[config.mk]
export PLATFORM = ihp-sg13g2
export DESIGN_NAME = add_sub_seq
export DESIGN_NICKNAME = d
export VERILOG_FILES = /design/src/rtl/add_sub_pkg.sv /design/src/rtl/nibble_alu.sv /design/src/rtl/add_sub_seq.sv
export SDC_FILE = /design/constraint.sdc
export NUM_CORES = 1
export LEC_CHECK = 0
export ABC_CLOCK_PERIOD_IN_PS = 3400
export BUFFER_PORTS_ARGS = -buffer_cell sg13g2_buf_2
export CAP_MARGIN = 20
export CELL_PAD_IN_SITES_DETAIL_PLACEMENT = 1
export CELL_PAD_IN_SITES_GLOBAL_PLACEMENT = 1
export CORE_UTILIZATION = 49
export CTS_CLUSTER_DIAMETER = 60
export DETAILED_ROUTE_END_ITERATION = 16
export MAX_ROUTING_LAYER = Metal4
export PLACE_DENSITY = 0.9
export SETUP_SLACK_MARGIN = 0.15
export SLEW_MARGIN = 20
export SYNTH_ARGS = -nofsm -noshare
export SYNTH_HDL_FRONTEND = slang
export SYNTH_SLANG_ARGS = --single-unit
export TNS_END_PERCENT = 10
[constraint.sdc]
create_clock -name clk -period 3.4 [get_ports clk]
set_input_delay 0.68 -clock clk [delete_from_list [all_inputs] [get_ports clk]]
set_output_delay 0.68 -clock clk [all_outputs]
set_load 0.01 [all_outputs]
[src/rtl/add_sub_pkg.sv]
// Shared types and constants for the sliced add/sub sequencer.
package add_sub_pkg;

  localparam int unsigned SLICE_W = 4;

  typedef enum logic [1:0] {
    ST_IDLE = 2'd0,
    ST_RUN  = 2'd1,
    ST_DONE = 2'd2
  } state_t;

endpackage

[src/rtl/nibble_alu.sv]
// One W-bit add/subtract slice; b is inverted internally when op=1.
module nibble_alu
  import add_sub_pkg::*;
#(
  parameter int unsigned W = SLICE_W
) (
  input  logic [W-1:0] a,
  input  logic [W-1:0] b,
  input  logic         cin,
  input  logic         op,
  output logic [W-1:0] s,
  output logic         cout,
  output logic         ovf
);

  logic [W-1:0] bx;
  logic [W:0]   sum;

  assign bx   = b ^ {W{op}};
  assign sum  = (W+1)'(a) + (W+1)'(bx) + (W+1)'(cin);
  assign s    = sum[W-1:0];
  assign cout = sum[W];
  // carry into the MSB is recovered from the MSB sum bit and its operands
  assign ovf  = a[W-1] ^ bx[W-1] ^ sum[W-1] ^ sum[W];

endmodule

[src/rtl/add_sub_seq.sv]
// Wide add/subtract computed one slice per clock, LSB first, on a single shared ALU slice.
module add_sub_seq
  import add_sub_pkg::*;
#(
  parameter int unsigned W     = SLICE_W,
  parameter int unsigned WORDS = 4
) (
  input  logic               clk,
  input  logic               rst,
  input  logic               start,
  input  logic               op,
  input  logic [W*WORDS-1:0] a,
  input  logic [W*WORDS-1:0] b,
  output logic               busy,
  output logic               done,
  output logic [W*WORDS-1:0] s,
  output logic               cout,
  output logic               overflow
);

  localparam int unsigned N     = W * WORDS;
  localparam int unsigned IDX_W = (WORDS > 1) ? $clog2(WORDS) : 1;
  localparam logic [IDX_W-1:0] IDX_LAST = IDX_W'(WORDS - 1);

  state_t           state;
  logic [IDX_W-1:0] idx;
  logic [N-1:0]     a_q;
  logic [N-1:0]     b_q;
  logic             op_q;
  logic             c;

  logic [W-1:0]     slice_r;
  logic             slice_co;
  logic             slice_ovf;

  nibble_alu #(.W(W)) u_alu (
    .a   (a_q[idx*W +: W]),
    .b   (b_q[idx*W +: W]),
    .cin (c),
    .op  (op_q),
    .s   (slice_r),
    .cout(slice_co),
    .ovf (slice_ovf)
  );

  // Sequencer: latch operands, walk the slices, then hold results with a one-cycle done.
  always_ff @(posedge clk) begin
    if (rst) begin
      state    <= ST_IDLE;
      idx      <= '0;
      busy     <= 1'b0;
      done     <= 1'b0;
      s        <= '0;
      cout     <= 1'b0;
      overflow <= 1'b0;
      a_q      <= '0;
      b_q      <= '0;
      op_q     <= 1'b0;
      c        <= 1'b0;
    end else begin
      case (state)
        ST_IDLE: begin
          if (start) begin
            a_q   <= a;
            b_q   <= b;
            op_q  <= op;
            c     <= op;
            idx   <= '0;
            busy  <= 1'b1;
            state <= ST_RUN;
          end
        end
        ST_RUN: begin
          s[idx*W +: W] <= slice_r;
          c             <= slice_co;
          if (idx == IDX_LAST) begin
            cout     <= slice_co;
            overflow <= slice_ovf;
            done     <= 1'b1;
            state    <= ST_DONE;
          end else begin
            idx <= idx + 1'b1;
          end
        end
        ST_DONE: begin
          done  <= 1'b0;
          busy  <= 1'b0;
          state <= ST_IDLE;
        end
        default: begin
          state <= ST_IDLE;
        end
      endcase
    end
  end

endmodule

==> impl_metrics.env, run 1 <==
export IMPL_outcome="finished, violations left"
export IMPL_violations="fanout limit"
export IMPL_yosysMostFrequentCell="nand2_1"
export IMPL_place_congestion=0.598
export IMPL_dieArea_mm2=0.0212
export IMPL_grt_overflow_total=0
export IMPL_hold_viol=0
export IMPL_fin_util_pct=62.4
export IMPL_worstSetupPathType="reg -> reg"
export IMPL_placed_area_mm2=0.00687
export IMPL_finalPower_w=0.00173
export IMPL_swShare_pct=19.5
export IMPL_peakVddDrop_mv=3.35
export IMPL_r2r_end="s[7]"
export IMPL_cpMaxStageDelayCell="a22oi_1"
export IMPL_path_common_cell="buf_1"
export IMPL_grt_pass1_wl_um=21000
export IMPL_drv_fanout=1
export IMPL_synth_top_area_cell="dfrbpq_1"
export IMPL_slew_headroom_pct=81.8
export IMPL_ctsLongestPathBuffers=2
export IMPL_min_period_over_period_pct=62.8
export IMPL_clockRootBuffer="buf_4"
export IMPL_antenna_found_initial=0
export IMPL_antenna_cells=0
export IMPL_finClkSkew_ns=0.00514
export IMPL_power_leakage_nw=249
export IMPL_reg2reg_depth=10
export IMPL_switchingPower_w=0.000337
export IMPL_io_pins=56
export IMPL_drv_slew=0
export IMPL_clk_pin_slew_ns=0.03
export IMPL_power_density_mw_per_mm2=237
export IMPL_clkLatencyLatePin_ns=0.34
export IMPL_yosys_warnings=1
export IMPL_tns_ns=0
export IMPL_crit_arrival_ns=2.35
export IMPL_cp_max_fo=8
export IMPL_cts_inserted_buffers=17
export IMPL_p_int_w=0.00139
export IMPL_routed_wl_um=13100
export IMPL_core_mm2=0.0117
export IMPL_worstPathRequired_ns=3.61
export IMPL_cts_tree="done"
export IMPL_power_frac_comb_pct=10.3
export IMPL_synth_seq_cells=58
export IMPL_num_rows=28
export IMPL_cap_violations=0
export IMPL_ys_top_cells_by_area="dfrbpq_1 (47%), nand2_1 (8.9%), a21oi_1 (6.9%)"
export IMPL_initial_core_util_pct=51.4
export IMPL_p_clk_share_pct=33.1
export IMPL_die_width_um=146
export IMPL_antenna_left=0
export IMPL_clock_fmax_mhz=469
export IMPL_grt_pass1_vias=3188
export IMPL_cpPeakStageDelay_ns=0.29
export IMPL_holdPathStages=2
export IMPL_ys_seq_area_share_pct=47.3
export IMPL_avgSynthCellArea_um2=15.6
export IMPL_crit_family="buffers and inverters"
export IMPL_start_kind="flop"
export IMPL_hpwl_um=9850
export IMPL_r2r_slack_ns=1.27
export IMPL_drt_initial_drc_count=187
export IMPL_via_per_inst=5.86
export IMPL_layout_nets=551
export IMPL_synth_top_cell_area_share_pct=47.3
export IMPL_cts_num_sinks=58
export IMPL_synth_common_cells="nand2_1 (74), dfrbpq_1 (58), a21oi_1 (46)"
export IMPL_grt_max_degree=17
export IMPL_drtPass1Iterations=4
export IMPL_fin_area_mm2=0.00729
export IMPL_drc_errors=0
export IMPL_crit_path_end_kind="flop"
export IMPL_hold_class="reg -> reg"
export IMPL_areaGrowthSynthToFinish_pct=21.5
export IMPL_wl_per_cell_um=25.2
export IMPL_postCtsSetupBuffers=0
export IMPL_whs_endpoint="b_q[4]"
export IMPL_grt_total_usage_pct=12.1
export IMPL_netlist_instances=384
export IMPL_path_cells="buf_1, mux4_1, nor2b_2, a21oi_1, a22oi_1, buf_1, buf_1, or3_1, and4_1, a21oi_1"
export IMPL_die_height_um=146
export IMPL_dominantRegCellSynth="dfrbpq_1"
export IMPL_portBuffers=55
export IMPL_synth_cell_types=31
export IMPL_hold_buffers=0
export IMPL_setup_viol=0
export IMPL_holdCritStartpoint="b_q[4]"
export IMPL_crit_buf_inv=3
export IMPL_timing_rr_start="idx[1]"
export IMPL_via_count=3039
export IMPL_tightest_slew_ns=0.456
export IMPL_drive_above_1_share_pct=14.8
export IMPL_fin_crit_ns=2.13
export IMPL_fill_cells=813
export IMPL_syn_area_mm2=0.00601
export IMPL_power_frac_seq_pct=56.7
export IMPL_postCtsResizedCells=0
export IMPL_taps=0
export IMPL_rsz0062_at_grt="false"
export IMPL_htreeDepth=4
power groups by stage:
stage,registers [W],clock network [W],logic (W)
2_1_floorplan,0.000982,0,0.000122
3_3_place_gp,0.000986,0,0.000164
3_5_place_dp,0.000987,0,0.000171
4_1_cts,0.000978,0.000580,0.000174
5_1_grt,0.000980,0.000615,0.000196
6_report,0.000978,0.000571,0.000177
how the worst max path moves through the flow:
stage,from,end,depth (start not counted)
floorplan,idx[0],overflow,9
global placement,idx[1],s[3],10
detailed placement,idx[1],s[3],10
CTS,idx[1],s[3],10
global route,idx[1],s[7],10
finish,idx[1],s[7],10
state kept, by name, indices dropped and copies added (netlist names):
| signal | cells |
|---|---|
| a_q | 16 |
| b_q | 16 |
| s | 16 |
| idx | 2 |
| state | 2 |
| busy | 1 |
| c | 1 |
| cout | 1 |
| done | 1 |
| op_q | 1 |
| overflow | 1 |
layout make-up:
| class | count | area, µm² | area share, % |
|---|---|---|---|
| inverter | 9 | 49.0 | 0.672 |
| sequential | 58 | 2840 | 39.0 |
| tie | 58 | 421 | 5.77 |
| multi-input combinational | 282 | 2810 | 38.6 |
| clock buffer | 17 | 392 | 5.37 |
| timing repair buffer | 89 | 746 | 10.2 |
| clock inverter | 6 | 32.7 | 0.448 |
cell usage in the layout, fill, tap and decap left out, types with 8 or more instances in the layout:
cell type / netlist / routed
buf_2: 9 / 55
o21ai_1: 20 / 20
mux4_1: 8 / 8
nand2_1: 74 / 74
nor3_1: 28 / 28
buf_1: 23 / 34
buf_8: 2 / 16
nand3_1: 12 / 12
dfrbpq_1: 58 / 58
tiehi: 1 / 58
a21oi_1: 46 / 46
or3_1: 9 / 9
nor2_1: 31 / 31
inv_1: 9 / 15
worst min-delay path, delay by kind of cell, from the launching register on:
family	cells	cell delay [ns]
AOI/OAI and AO/OA	1	0.05
DFF	1	0.18
and+or+nand+nor	1	0.04
cells by family (layout without fill, tap and decap cells):
family                 Yosys count  after routing  synth area share (%)
AO/OA/AOI/OAI                   77             77                  12.4
AND/OR/NAND/NOR                189            189                  27.4
buffers and inverters           43            121                  5.74
multiplexers                     9              9                  5.38
other                            1             58                 0.121
XOR/XNOR                         7              7                  1.69
flip-flops                      58             58                  47.3
layer usage:
layer	global-route usage (%)	routed length, µm	vias to the layer above
Metal1	-	-	1593
Metal5	-	0	-
Metal4	0	151	0
Metal2	24.2	7730	1400
Metal3	12.2	5200	46
per-stage QoR:
stage	cells	worst slack [ns]	hold WS, ns
floorplan	441	1.94	0.277
global placement	496	1.44	0.284
detailed placement	496	1.32	0.294
CTS	519	1.30	0.307
global route	519	1.14	0.324
finish	519	1.27	0.307
Note: power is estimated with default switching activity, not from simulation.
==> inputs of run 2 (changes only) <==
ABC_CLOCK_PERIOD_IN_PS = 2200   (was 3400)
CORE_UTILIZATION = 45   (was 49)
PLACE_DENSITY = 0.83   (was 0.9)
clock period = 2.2 ns   (was 3.4 ns; I/O delays follow)
==> run 2 against run 1 <==
  * The run still ends with fanout limit unresolved
  * Sequential cell count unchanged
  * First-iteration DRC count up 10%
  * Via count about the same
  * Hold slack worse by 0.024 ns
  * Final cell count up 1.9%
==> impl_metrics.env, run 2 (same netlist as run 1, synthesis figures left out) <==
export IMPL_outcome="finished, violations left"
export IMPL_violations="fanout limit"
export IMPL_layout_nets=561
export IMPL_clk_pin_slew_ns=0.03
export IMPL_drv_slew=0
export IMPL_num_rows=30
export IMPL_grt_overflow_total=0
export IMPL_core_mm2=0.0131
export IMPL_crit_arrival_ns=2.08
export IMPL_worstPathRequired_ns=2.40
export IMPL_grt_total_usage_pct=11.0
export IMPL_clock_fmax_mhz=531
export IMPL_areaGrowthSynthToFinish_pct=22.9
export IMPL_power_density_mw_per_mm2=361
export IMPL_crit_path_end_kind="flop"
export IMPL_start_kind="flop"
export IMPL_finClkSkew_ns=0.00704
export IMPL_grt_pass1_wl_um=20200
export IMPL_place_congestion=0.593
export IMPL_tightest_slew_ns=0.423
export IMPL_io_pins=56
export IMPL_ctsLongestPathBuffers=2
export IMPL_via_per_inst=5.75
export IMPL_hpwl_um=9710
export IMPL_final_common_cell="nand2_1"
export IMPL_hold_class="in -> reg"
export IMPL_portBuffers=55
export IMPL_antenna_cells=0
export IMPL_drc_errors=0
export IMPL_antenna_found_initial=0
export IMPL_routed_wl_um=12600
export IMPL_peakVddDrop_mv=3.78
export IMPL_cts_num_sinks=58
export IMPL_die_width_um=151
export IMPL_antenna_left=0
export IMPL_whs_ns=0.283
export IMPL_hold_viol=0
export IMPL_fin_crit_ns=1.88
export IMPL_htreeDepth=4
export IMPL_cts_inserted_buffers=17
export IMPL_final_cell_mix="nand2_1 (74), tiehi (58), dfrbpq_1 (56), buf_2 (56), a21oi_1 (46)"
export IMPL_grt_pass1_vias=3170
export IMPL_worstSetupPathType="reg -> reg"
export IMPL_power_leakage_nw=329
export IMPL_setup_viol=0
export IMPL_cp_max_fo=8
export IMPL_finalPower_w=0.00267
export IMPL_taps=0
export IMPL_die_height_um=151
export IMPL_via_count=3042
export IMPL_worst_slack_ns=0.315
export IMPL_hold_buffers=0
export IMPL_cap_violations=0
export IMPL_tns_ns=0
export IMPL_largestRegisters="a_q (16), b_q (16), s (16)"
export IMPL_drive_above_1_share_pct=15.3
export IMPL_drt_initial_drc_count=206
export IMPL_pre_cts_ws_ns=0.221
export IMPL_drtPass1Iterations=4
export IMPL_grt_max_degree=17
export IMPL_min_period_over_period_pct=85.7
export IMPL_drv_fanout=1
export IMPL_slew_headroom_pct=83.1
export IMPL_initial_core_util_pct=46.0
export IMPL_rsz0062_at_grt="false"
export IMPL_wl_per_cell_um=23.8
export IMPL_clkLatencyLatePin_ns=0.33
export IMPL_clockRootBuffer="buf_4"
export IMPL_dieArea_mm2=0.0227
export IMPL_cts_tree="done"
[run 2: changes by cell type in the layout (fill, tap and decap cells not counted), sizes merged]
cell and change:
buf +10
[run 2: repair_timing]
item,CTS,global route
endpoints found under the setup margin,0,8
setup buffers,0,6
resized for setup,0,2
[run 2: per-stage QoR]
stage / instance area (µm²) / instances / utilization, %
2_1_floorplan: 6420 / 441 / -
3_3_place_gp: 6910 / 500 / 52.9
3_5_place_dp: 6910 / 500 / 52.9
4_1_cts: 7330 / 523 / 56.1
5_1_grt: 7380 / 529 / 56.5
6_report: 7380 / 529 / 56.5
[run 2: metal layers]
metal / GRT usage (%) / routed length (µm) / vias to the layer above / share of wire [%]
Metal5: - / 0 / - / 0
Metal4: 0.102 / 372 / 0 / 3.0
Metal3: 10.9 / 4830 / 64 / 38
Metal2: 21.9 / 7380 / 1361 / 59
Metal1: - / - / 1617 / -
[run 2: critical path: stages (launching register included)]
cell	delay (ns)
dfrbpq_2	0.26
buf_4	0.16
mux4_1	0.24
xnor2_1	0.19
xnor2_1	0.21
buf_1	0.18
buf_1	0.15
nor4_1	0.20
a221oi_1	0.08
a21oi_1	0.09
[run 2: power breakdown]
| group | switching, W | internal [W] | total, W |
|---|---|---|---|
| Clock | 0.000319 | 0.000554 | 0.000874 |
| Combinational | 0.000170 | 0.000109 | 0.000279 |
| Sequential | 0.0000242 | 0.00149 | 0.00151 |
[run 2: path summary, 6_finish.rpt]
| check | start | to | slack [ns] | cells after the start |
|---|---|---|---|---|
| max | idx[0] | s[3] | 0.32 | 9 |
| min reg2reg | busy | busy | 0.29 | 2 |
| max reg2reg | idx[0] | s[3] | 0.32 | 9 |
| min | a[7] | a_q[7] | 0.28 | 3 |
[run 2: area by class of cell]
| type | count | area (µm²) |
|---|---|---|
| tie cells | 58 | 421 |
| clock inverters | 6 | 32.7 |
| multi-input cells | 282 | 2810 |
| fillers | 941 | 5680 |
| repair buffers | 99 | 827 |
| inverters | 9 | 49.0 |
| clock buffers | 17 | 392 |
| flip-flops and latches | 58 | 2840 |
==> inputs of run 3 (changes only) <==
CORE_MARGIN = 20   (was default)
SLEW_MARGIN = default   (was 20)
==> run 3 against run 2 <==
  * The run still ends with fanout limit unresolved
  * Sequential cell count stayed put
  * Final cell count shrank 0.38%
  * Clock-buffer cell count is the same
  * Largest cell class unchanged
  * Highest routed layer unchanged
==> impl_metrics.env, run 3 (same netlist as run 1, synthesis figures left out) <==
export IMPL_outcome="finished, violations left"
export IMPL_violations="fanout limit"
export IMPL_final_cell_mix="nand2_1 (74), dfrbpq_1 (58), tiehi (58), buf_2 (56), a21oi_1 (46)"
export IMPL_num_rows=29
export IMPL_die_height_um=156
export IMPL_setup_viol=0
export IMPL_taps=0
export IMPL_clockRootBuffer="buf_4"
export IMPL_final_common_cell="nand2_1"
export IMPL_cts_inserted_buffers=17
export IMPL_cts_num_sinks=58
export IMPL_grt_total_usage_pct=10.7
export IMPL_r2r_slack_ns=0.23
export IMPL_die_width_um=156
export IMPL_dieArea_mm2=0.0242
export IMPL_hold_buffers=0
export IMPL_tns_ns=0
export IMPL_rsz0062_at_grt="true"
export IMPL_wl_per_cell_um=25.4
export IMPL_finClkSkew_ns=0.00333
export IMPL_grt_overflow_total=0
export IMPL_core_mm2=0.0126
export IMPL_start_kind="flop"
export IMPL_drv_fanout=1
export IMPL_drc_errors=0
export IMPL_tightest_slew_ns=0.460
export IMPL_worstSetupPathType="reg -> reg"
export IMPL_placed_area_mm2=0.00692
export IMPL_routed_wl_um=13400
export IMPL_hpwl_um=10300
export IMPL_peakVddDrop_mv=12.0
export IMPL_grt_max_degree=17
export IMPL_fin_crit_ns=1.97
export IMPL_timing_rr_start="idx[1]"
export IMPL_antenna_left=0
export IMPL_crit_arrival_ns=2.18
export IMPL_whs_endpoint="state[0]"
export IMPL_drtPass1Iterations=4
export IMPL_min_period_over_period_pct=89.4
export IMPL_antenna_found_initial=0
export IMPL_antenna_cells=0
export IMPL_postCtsResizedCells=0
export IMPL_holdCritStartpoint="rst"
export IMPL_areaGrowthSynthToFinish_pct=22.7
export IMPL_power_density_mw_per_mm2=364
export IMPL_cp_max_fo=7
export IMPL_cts_tree="done"
export IMPL_io_pins=56
export IMPL_postCtsSetupBuffers=0
export IMPL_ctsLongestPathBuffers=2
export IMPL_largestRegisters="a_q (16), b_q (16), s (16)"
export IMPL_clock_fmax_mhz=509
export IMPL_layout_nets=559
export IMPL_place_congestion=0.645
export IMPL_clk_pin_slew_ns=0.03
export IMPL_worstPathRequired_ns=2.41
export IMPL_htreeDepth=4
export IMPL_drv_slew=0
export IMPL_r2r_end="c"
export IMPL_cap_violations=0
export IMPL_portBuffers=55
export IMPL_slew_headroom_pct=81.6
export IMPL_power_leakage_nw=305
export IMPL_via_per_inst=5.93
export IMPL_grt_pass1_wl_um=20900
export IMPL_grt_pass1_vias=3214
export IMPL_holdPathStages=2
export IMPL_clkLatencyLatePin_ns=0.34
export IMPL_hold_class="in -> reg"
export IMPL_crit_path_end_kind="flop"
export IMPL_reg2reg_depth=9
export IMPL_via_count=3126
export IMPL_drt_initial_drc_count=210
export IMPL_drive_above_1_share_pct=15.0
export IMPL_initial_core_util_pct=47.6
export IMPL_critPathLaunch="idx[1]"
export IMPL_hold_viol=0
export IMPL_fin_area_mm2=0.00737
export IMPL_finalPower_w=0.00268
[run 3: final cells by class]
class	count	area (µm²)
fillers	884	5260
flip-flops and latches	58	2840
multi-input cells	282	2810
repair buffers	97	822
tie cells	58	421
clock buffers	17	392
inverters	9	49.0
clock inverters	6	32.7
[run 3: worst max-delay path by stage]
stage                    end  slack, ns  depth (start not counted)
global route               c       0.09                          9
detailed placement     s[11]       0.29                          9
floorplan           overflow       0.74                          9
global placement           c       0.36                          9
CTS                        c       0.26                          9
finish                     c       0.23                          9
[run 3: metrics by stage]
step,utilization [%],hold slack (ns),instances,setup WS (ns)
floorplan,-,0.277,441,0.740
global placement,54.8,0.277,501,0.361
detailed placement,54.8,0.293,501,0.291
CTS,58.2,0.263,524,0.265
global route,58.4,0.251,527,0.0928
finish,58.4,0.272,527,0.234
[run 3: routing by layer]
| metal | up-vias | global-route usage, % | wire (µm) |
|---|---|---|---|
| Metal4 | 0 | 0.191 | 371 |
| Metal1 | 1607 | - | - |
| Metal5 | - | - | 0 |
| Metal3 | 62 | 10.7 | 5280 |
| Metal2 | 1457 | 21.3 | 7740 |
[run 3: critical path, cell delays in order, from the launching register on]
cell,delay (ns)
dfrbpq_1,0.28
buf_1,0.23
mux4_1,0.23
nor2b_2,0.19
a21oi_1,0.10
a22oi_1,0.19
buf_1,0.21
nor4_1,0.08
nor4_1,0.21
o21ai_1,0.11
[run 3: power breakdown]
| group | internal (W) | switching (W) |
|---|---|---|
| Clock | 0.000556 | 0.000330 |
| Combinational | 0.000113 | 0.000173 |
| Sequential | 0.00149 | 0.0000227 |
